## src/rtl/mu_pkg.sv

```systemverilog
// mu_pkg: shared widths, latency and mulctl encodings for the multiply unit and its issue stage
package mu_pkg;
  localparam int XLEN      = 32;
  localparam int MU_LAT    = 2;
  localparam int TAG_W     = 5;
  localparam int BUF_DEPTH = 4;
  typedef enum logic [1:0] {
    MUL_LO = 2'b00,
    MULH   = 2'b01,
    MULHSU = 2'b10,
    MULHU  = 2'b11
  } mulctl_e;
endpackage

```

## src/rtl/mu_rsp_fifo.sv

```systemverilog
// mu_rsp_fifo: in-order result buffer with separate occupancy count and synchronous clear
module mu_rsp_fifo #(
  parameter int W     = mu_pkg::XLEN + mu_pkg::TAG_W,
  parameter int DEPTH = mu_pkg::BUF_DEPTH,
  parameter int CW    = $clog2(DEPTH + 1)
) (
  input  logic          clk,
  input  logic          rst_n,
  input  logic          push_i,
  input  logic          pop_i,
  input  logic          clr_i,
  input  logic [W-1:0]  din_i,
  output logic [CW-1:0] count_o,
  output logic [W-1:0]  head_o
);
  localparam int AW = $clog2(DEPTH);
  logic [W-1:0]  mem_q [DEPTH];
  logic [AW-1:0] wr_q, rd_q;
  logic [CW-1:0] cnt_q;
  always_ff @(posedge clk or negedge rst_n) begin
    if (!rst_n) begin
      wr_q  <= '0;
      rd_q  <= '0;
      cnt_q <= '0;
    end else if (clr_i) begin
      wr_q  <= '0;
      rd_q  <= '0;
      cnt_q <= '0;
    end else begin
      wr_q  <= wr_q + AW'(push_i);
      rd_q  <= rd_q + AW'(pop_i);
      cnt_q <= cnt_q + CW'(push_i) - CW'(pop_i);
    end
  end
  always_ff @(posedge clk)
    if (push_i & ~clr_i) mem_q[wr_q] <= din_i;
  assign count_o = cnt_q;
  // Head reads as zero when empty so stale entries never leak onto the response bus
  assign head_o = (cnt_q != '0) ? mem_q[rd_q] : '0;
  a_no_overflow: assert property (@(posedge clk) disable iff (!rst_n)
    !(push_i && !clr_i && cnt_q == CW'(DEPTH)));
endmodule

```

## src/rtl/mu_issue_ctl.sv

```systemverilog
// mu_issue_ctl: issues multiply requests to mu, tracks them through its fixed latency
// and buffers tagged results so writeback can stall a non-stallable multiplier
module mu_issue_ctl #(
  parameter int XLEN      = mu_pkg::XLEN,
  parameter int MU_LAT    = mu_pkg::MU_LAT,
  parameter int TAG_W     = mu_pkg::TAG_W,
  parameter int BUF_DEPTH = mu_pkg::BUF_DEPTH
) (
  input  logic             clk,
  input  logic             rst_n,
  input  logic             req_valid,
  output logic             req_ready,
  input  logic [XLEN-1:0]  req_a,
  input  logic [XLEN-1:0]  req_b,
  input  logic [1:0]       req_mulctl,
  input  logic [TAG_W-1:0] req_rd,
  input  logic             flush,
  output logic [XLEN-1:0]  mu_a,
  output logic [XLEN-1:0]  mu_b,
  output logic [1:0]       mu_mulctl,
  input  logic [XLEN-1:0]  mu_res,
  output logic             rsp_valid,
  input  logic             rsp_ready,
  output logic [XLEN-1:0]  rsp_data,
  output logic [TAG_W-1:0] rsp_rd,
  output logic             busy
);
  import mu_pkg::*;
  // Stage 0 mirrors the mu operand register; the last stage marks mu_res valid this cycle
  localparam int NS = MU_LAT + 1;
  localparam int CW = $clog2(BUF_DEPTH + 1);
  logic [NS-1:0]    vld_q;
  logic [TAG_W-1:0] tag_q [NS];
  logic [XLEN-1:0]  mu_a_q, mu_b_q;
  logic [1:0]       mu_mulctl_q;
  logic [CW-1:0]    cnt;
  logic [CW:0]      occ;
  logic             fire, push, pop;
  always_comb begin
    occ = (CW + 1)'(cnt);
    for (int i = 0; i < NS; i++) occ = occ + (CW + 1)'(vld_q[i]);
  end
  // Credits come from registered state only, so a same-cycle pop frees nothing yet
  assign req_ready = rst_n & ~flush & (occ < (CW + 1)'(BUF_DEPTH));
  assign fire      = req_valid & req_ready;
  assign push      = vld_q[NS-1] & ~flush;
  assign pop       = rsp_valid & rsp_ready & ~flush;
  always_ff @(posedge clk or negedge rst_n) begin
    if (!rst_n) begin
      vld_q       <= '0;
      mu_a_q      <= '0;
      mu_b_q      <= '0;
      mu_mulctl_q <= MUL_LO;
    end else begin
      vld_q       <= flush ? '0 : {vld_q[NS-2:0], fire};
      mu_a_q      <= fire ? req_a : '0;
      mu_b_q      <= fire ? req_b : '0;
      mu_mulctl_q <= fire ? req_mulctl : MUL_LO;
    end
  end
  always_ff @(posedge clk) begin
    tag_q[0] <= req_rd;
    for (int i = 1; i < NS; i++) tag_q[i] <= tag_q[i-1];
  end
  mu_rsp_fifo #(.W(XLEN + TAG_W), .DEPTH(BUF_DEPTH)) u_fifo (
    .clk     (clk),
    .rst_n   (rst_n),
    .push_i  (push),
    .pop_i   (pop),
    .clr_i   (flush),
    .din_i   ({tag_q[NS-1], mu_res}),
    .count_o (cnt),
    .head_o  ({rsp_rd, rsp_data})
  );
  assign mu_a      = mu_a_q;
  assign mu_b      = mu_b_q;
  assign mu_mulctl = mu_mulctl_q;
  assign rsp_valid = cnt != '0;
  assign busy      = (|vld_q) | rsp_valid;
endmodule

```

## config.mk

```make
export PLATFORM = ihp-sg13g2
export DESIGN_NAME = mu_issue_ctl
export DESIGN_NICKNAME = d
export VERILOG_FILES = /design/src/rtl/mu_pkg.sv /design/src/rtl/mu_rsp_fifo.sv /design/src/rtl/mu_issue_ctl.sv
export SDC_FILE = /design/constraint.sdc
export NUM_CORES = 1
export LEC_CHECK = 0
export BUFFER_PORTS_ARGS = -buffer_cell sg13g2_buf_4
export CELL_PAD_IN_SITES_DETAIL_PLACEMENT = 0
export CELL_PAD_IN_SITES_GLOBAL_PLACEMENT = 1
export CORE_MARGIN = 24
export CORE_UTILIZATION = 25
export CTS_BUF_LIST = sg13g2_buf_16
export CTS_CLUSTER_DIAMETER = 100
export DETAILED_ROUTE_END_ITERATION = 16
export GPL_ROUTABILITY_DRIVEN = 1
export PLACE_DENSITY = 0.53
export SLEW_MARGIN = 20
export SYNTH_ARGS = -nofsm -noshare
export SYNTH_HDL_FRONTEND = slang
export SYNTH_SLANG_ARGS = --single-unit
```

## constraint.sdc

```tcl
create_clock -name clk -period 3 [get_ports clk]
set_clock_uncertainty 0.15 [all_clocks]
set_input_delay 0.6 -clock clk [delete_from_list [all_inputs] [get_ports clk]]
set_output_delay 0.6 -clock clk [all_outputs]
set_load 0.01 [all_outputs]
```

==> flow_summary.ini, run 1 <==
[run_status]
outcome = completed

[cells_and_area]
antenna_cells = 0
multi_input_area_um2 = 5510
area_growth_pct = 31.9
n_fill_cell = 4464
layout-drive-gt1-share = 0.249
seq_area_um2 = 11700
final_cells = 1067
nets = 1174

[sta]
hold_slack_ns = 0.0415
relSlewSlack = 0.827
rsz0062_at_grt = false
fmax_mhz = 441
drv_fanout = 0
tns_ns = 0
worst_pin_slew_ns = 0.433
period_share = 0.756
finalHoldViolations = 0
maxSlewViolCount = 0
setup_viol = 0
finalWorstSetupSlack_ns = 0.731
fin_crit_ns = 2.27

[place]
io_buffers = 213
preCtsSetupSlack_ns = 0.885
dp.cells = 1025
dp_hpwl_um = 28300
gp_congestion = 0.566

[floorplanning]
start_util = 0.254
die_width_um = 317
die_h_um = 317
die-area_um2 = 101000
tapCellCount = 0
num_io_pins = 214
rows = 70
design.core.area_um2 = 71300

[global_routing]
grt-busiest-layer = Metal2
groute.layer.metal2.usage = 0.101
grt_max_degree = 9
antenna_found_initial = 0
grt_pass1_wl_um = 53300
grt_usage = 0.0473
use_metal3 = 0.0884
grt_pass1_vias = 6645
grt_overflow_total = 0
grt_use_metal4 = 0

[power_and_ir_drop]
leakage_nw = 3130
power_density_nw_per_um2 = 329
swShare = 0.146
pwr-share-seq = 0.576
p_int_mw = 6.70
vdd_drop_max_v = 0.00346
power_frac_clock = 0.379
power.switching_mw = 1.15
p_comb_frac = 0.045
power_mw = 7.85

[detailed_routing]
drc_errors = 0
route.vias.total = 5640
routed_wirelength_um = 36400
metal4_length_um = 56
wl_per_cell_um = 34.1
via_per_inst = 5.29
ant_nets = 0
dr.pass1.iters = 4
wl_metal3_um = 18700
wl_metal2_um = 17600
drt_iter0_drc = 141

[synthesis]
synth_top_area_cell = dfrbpq_1
synth_comb_area_leader = multiplexers
synthesis.area_um2 = 18100
yosys_warnings = 2
syn-instance-count = 623
synthXorXnorAreaFrac = 0.00400
synth_compound_area_frac = 0.00490
synth_mux_area_frac = 0.226
synth_top_area_frac = 0.646
synth_area_leaders = dfrbpq_1 65%, mux2_1 15%, mux4_1 7.8%, and2_1 5.2%, buf_8 2.1%
synthSimpleGateAreaFrac = 0.0691
ys_ff_latch = 239
ys_seq_area_frac = 0.646
yosysUniqueCellTypes = 27
syn_avg_cell_area_um2 = 29.1

[clock_network]
hold_buffers = 0
cts_buffer_depth = 3
postCtsSetupBuffers = 0
clk_latency_ns = 0.25
post_cts_resize_count = 0
cts.sinks = 239
cts_max_level = 3
root_buffer = buf_16
cts_made_buffers = 39
cts_tree = built
cts.clk_slew.worst_paths_ns = 0.02

[setup_path]
crit_top_cell = buf_1
worst_path_largest_cell_delay_ns = 0.23
critPathKind = reg -> out
reg2reg_to = mu_a[3]$_DFF_PN0_
crit_slowest_cell = dfrbpq_1
r2r-start = vld_q[2]$_DFF_PN0_
cp.buffers_inverters = 4
crit_chain = nor3_1, inv_1, buf_1, buf_1, and2_1, buf_4
start_kind = flop
crit_required_ns = 2.25
worstRegToRegCells = 8
critPathTopFamily = buffers and inverters
critPathCaptureType = primary output
cp_max_fo = 8
worst_ep_arrival_time_ns = 1.52
r2r_slack_ns = 1.22

[min_path]
min_from = tag_q[0][3]$_DFF_P_
worstHoldEndpoint = tag_q[0][8]$_DFF_P_
worstHoldPathType = reg -> reg
min_path_cells = 0

[job]
drv_cap = 0
[power groups by stage]
| stage | clock, mW | sequential, mW | combinational, mW |
|---|---|---|---|
| final | 2.97 | 4.52 | 0.357 |
| after global routing | 3.16 | 4.53 | 0.393 |
| after CTS | 3.03 | 4.52 | 0.365 |
| after detailed placement | 0 | 4.56 | 0.362 |
| after global placement | 0 | 4.56 | 0.363 |
| after floorplan | 0 | 4.55 | 0.197 |
[area by class of cell]
class,count,area share
timing repair buffer,281,0.151
inverter,5,0.00137
clock buffer,41,0.0778
multi-input combinational,337,0.230
clock inverter,1,0.000228
sequential,239,0.490
tie,163,0.0495
[worst reg2reg max path, stage by stage (launching register included)]
cell	delay, ns
dfrbpq_1	0.20
buf_1	0.15
nor2_2	0.07
o21ai_1	0.08
a221oi_1	0.33
buf_1	0.23
buf_1	0.17
buf_1	0.16
and2_1	0.11
[Yosys cell counts, drive strengths merged]
master and n:
nor3 3, nand2b 4, nand3b 2, a21oi 2, and2 104, xnor2 3, nor2 12, nor4 1
mux4 37, buf 41, mux2 148, inv 5, xor2 2, o21ai 3, nor2b 2, nand2 6
nand3 5, a221oi 3, dfrbpq 239, tiehi 1
[state kept, by name (all words and copies together) (netlist names)]
| register | flops |
|---|---|
| u_fifo.mem_q | 148 |
| mu_a | 32 |
| mu_b | 32 |
| tag_q | 15 |
| u_fifo.count_o | 3 |
| vld_q | 3 |
| mu_mulctl | 2 |
| u_fifo.rd_q | 2 |
| u_fifo.wr_q | 2 |
[per-layer routing]
| metal | vias up | part of all wire |
|---|---|---|
| Metal2 | 2490 | 0.48 |
| Metal1 | 3139 | - |
| Metal4 | 0 | 0.0015 |
| Metal5 | - | 0 |
| Metal3 | 11 | 0.51 |
[logic make-up after synthesis]
| family | after synthesis |
|---|---|
| flops | 239 |
| simple gates | 139 |
| buf+inv | 46 |
| other cells | 1 |
| xor+xnor | 5 |
| mux | 185 |
| compound gates | 8 |
[how the worst max path moves through the flow]
stage | end | slack [ns] | startpoint | cells past startpoint
after floorplan | req_ready | 1.34 | flush | 4
after global placement | u_fifo.mem_q[2][20]$_DFFE_PP_ | 0.87 | flush | 7
after detailed placement | u_fifo.mem_q[2][20]$_DFFE_PP_ | 0.89 | flush | 7
after CTS | rsp_data[26] | 0.60 | u_fifo.count_o[0]$_DFF_PN0_ | 6
after global routing | rsp_data[19] | 0.46 | u_fifo.count_o[0]$_DFF_PN0_ | 6
final | rsp_data[21] | 0.73 | u_fifo.count_o[0]$_DFF_PN0_ | 6
[stage by stage]
step                 util  area, um2
floorplan               -      19300
global placement    0.309      22000
detailed placement  0.309      22000
CTS                 0.336      23900
global route        0.336      23900
finish              0.336      23900
[cell usage in the layout, fill, tap and decap left out, drive strengths merged]
cell type and n:
a21oi 2, a221oi 3, and2 104, buf 322
dfrbpq 239, inv 6, mux2 148, mux4 37
nand2 6, nand2b 4, nand3 5, nand3b 2
nor2 12, nor2b 2, nor3 3, nor4 1
o21ai 3, tiehi 163, xnor2 3, xor2 2
Power figures use the tool's default switching activity.
==> run 2: changes to the inputs <==
--- a/config.mk
+++ b/config.mk
@@ -14,7 +14,7 @@
 export CTS_CLUSTER_DIAMETER = 100
 export DETAILED_ROUTE_END_ITERATION = 16
 export GPL_ROUTABILITY_DRIVEN = 1
-export PLACE_DENSITY = 0.53
+export PLACE_DENSITY = 0.55
 export SLEW_MARGIN = 20
 export SYNTH_ARGS = -nofsm -noshare
 export SYNTH_HDL_FRONTEND = slang
==> constraint.sdc (replaced) <==
create_clock -name clk -period 1.9 [get_ports clk]
set_clock_uncertainty 0.15 [all_clocks]
set_input_delay 0.38 -clock clk [delete_from_list [all_inputs] [get_ports clk]]
set_output_delay 0.38 -clock clk [all_outputs]
set_load 0.01 [all_outputs]
==> flow_summary.ini, run 2 (synthesis results as in run 1) <==
[global_routing]
grt_pass1_wl_um = 53500
grt_pass1_vias = 6788
grt_usage = 0.0475
grt_overflow_total = 0
antenna_found_initial = 0
grt_max_degree = 9

[place]
gp_congestion = 0.561
dp_hpwl_um = 29200
io_buffers = 213
placed_area_um2 = 22200
dp.cells = 1038

[clock_network]
cts_buffer_depth = 3
clk_latency_ns = 0.25
hold_buffers = 0
cts.clk_slew.worst_paths_ns = 0.02
cts_max_level = 3
post_cts_resize_count = 2
cts.sinks = 239
cts_made_buffers = 40
cts_tree = built
postCtsSetupBuffers = 0
root_buffer = buf_16

[detailed_routing]
dr.pass1.iters = 4
ant_nets = 0
via_per_inst = 5.26
drt_iter0_drc = 145
routed_wirelength_um = 36900
wl_per_cell_um = 34.0
drc_errors = 0
route.vias.total = 5696

[power_and_ir_drop]
pwr-share-seq = 0.575
leakage_nw = 3130
p_comb_frac = 0.046
power_density_nw_per_um2 = 515
power.switching_mw = 1.83
p_int_mw = 10.6
power_frac_clock = 0.379
vdd_drop_max_v = 0.00670
swShare = 0.147

[floorplanning]
die_h_um = 317
design.core.area_um2 = 71300
tapCellCount = 0
num_io_pins = 214
die-area_um2 = 101000
start_util = 0.254
rows = 70
die_width_um = 317

[min_path]
worstHoldPathType = reg -> reg

[setup_path]
start_kind = flop
crit_required_ns = 1.37
worst_ep_arrival_time_ns = 1.22
critPathCaptureType = primary output
critPathKind = reg -> out
cp_max_fo = 8

[cells_and_area]
nets = 1188
final_cells = 1083
final_cell_mix = 239 x dfrbpq_1, 217 x buf_4, 163 x tiehi
area_growth_pct = 33.0
largest_register = u_fifo.mem_q
layout-drive-gt1-share = 0.267
largest_reg_flops = 148
post-route-util = 0.338
antenna_cells = 0
n_fill_cell = 4451
final_area_um2 = 24100
layout_commonest_cell = dfrbpq_1

[sta]
hold_slack_ns = 0.0406
finalHoldViolations = 0
fmax_mhz = 570
period_share = 0.923
fin_crit_ns = 1.75
tns_ns = 0
rsz0062_at_grt = false
maxSlewViolCount = 0
setup_viol = 0
relSlewSlack = 0.886
worst_pin_slew_ns = 0.287
drv_fanout = 0

[job]
drv_cap = 0

[run_status]
outcome = completed
## run 2: worst max-delay path, stage by stage, from the launching register on
cell and delay, ns:
dfrbpq_1 0.30, buf_8 0.16, buf_2 0.17, mux4_1 0.18, and2_1 0.09, buf_4 0.08
## run 2: final cells by class
type / instances / area, um2 / area share
timing repair buffer: 294 / 3780 / 0.157
sequential: 239 / 11700 / 0.486
clock inverter: 4 / 32.7 / 0.00135
tie: 163 / 1180 / 0.0491
clock buffer: 41 / 1860 / 0.0771
multi-input combinational: 337 / 5520 / 0.229
inverter: 5 / 32.7 / 0.00135
## run 2: worst paths after layout
kind	startpoint	end	slack, ns	cells after the start
max	u_fifo.rd_q[1]$_DFF_PN0_	rsp_data[12]	0.15	5
min	tag_q[0][5]$_DFF_P_	tag_q[0][10]$_DFF_P_	0.04	0
max reg2reg	vld_q[2]$_DFF_PN0_	u_fifo.mem_q[1][36]$_DFFE_PP_	0.39	6
min reg2reg	tag_q[0][5]$_DFF_P_	tag_q[0][10]$_DFF_P_	0.04	0
max in group asynchronous	rst_n	u_fifo.rd_q[0]$_DFF_PN0_	0.68	4
min in group asynchronous	rst_n	mu_b[9]$_DFF_PN0_	0.19	1
## run 2: power groups by stage
stage / Combinational (mW) / Sequential (mW) / Clock [mW]
after floorplan: 0.311 / 7.18 / 0
after global placement: 0.577 / 7.20 / 0
after CTS: 0.579 / 7.14 / 4.80
after detailed placement: 0.574 / 7.20 / 0
after global routing: 0.629 / 7.16 / 4.99
final: 0.571 / 7.14 / 4.71
## run 2: metrics by stage
step	total power, mW	setup WS (ns)
finish	12.4	0.145
global route	12.8	0.00609
CTS	12.5	0.00177
detailed placement	7.77	0.278
global placement	7.77	0.315
floorplan	7.49	0.515
## run 2: routing by layer
metal	vias to the layer above	wire [um]	GRT usage
Metal1	3173	-	-
Metal4	0	124	0
Metal5	-	0	0
Metal3	10	18200	0.0859
Metal2	2513	18500	0.106
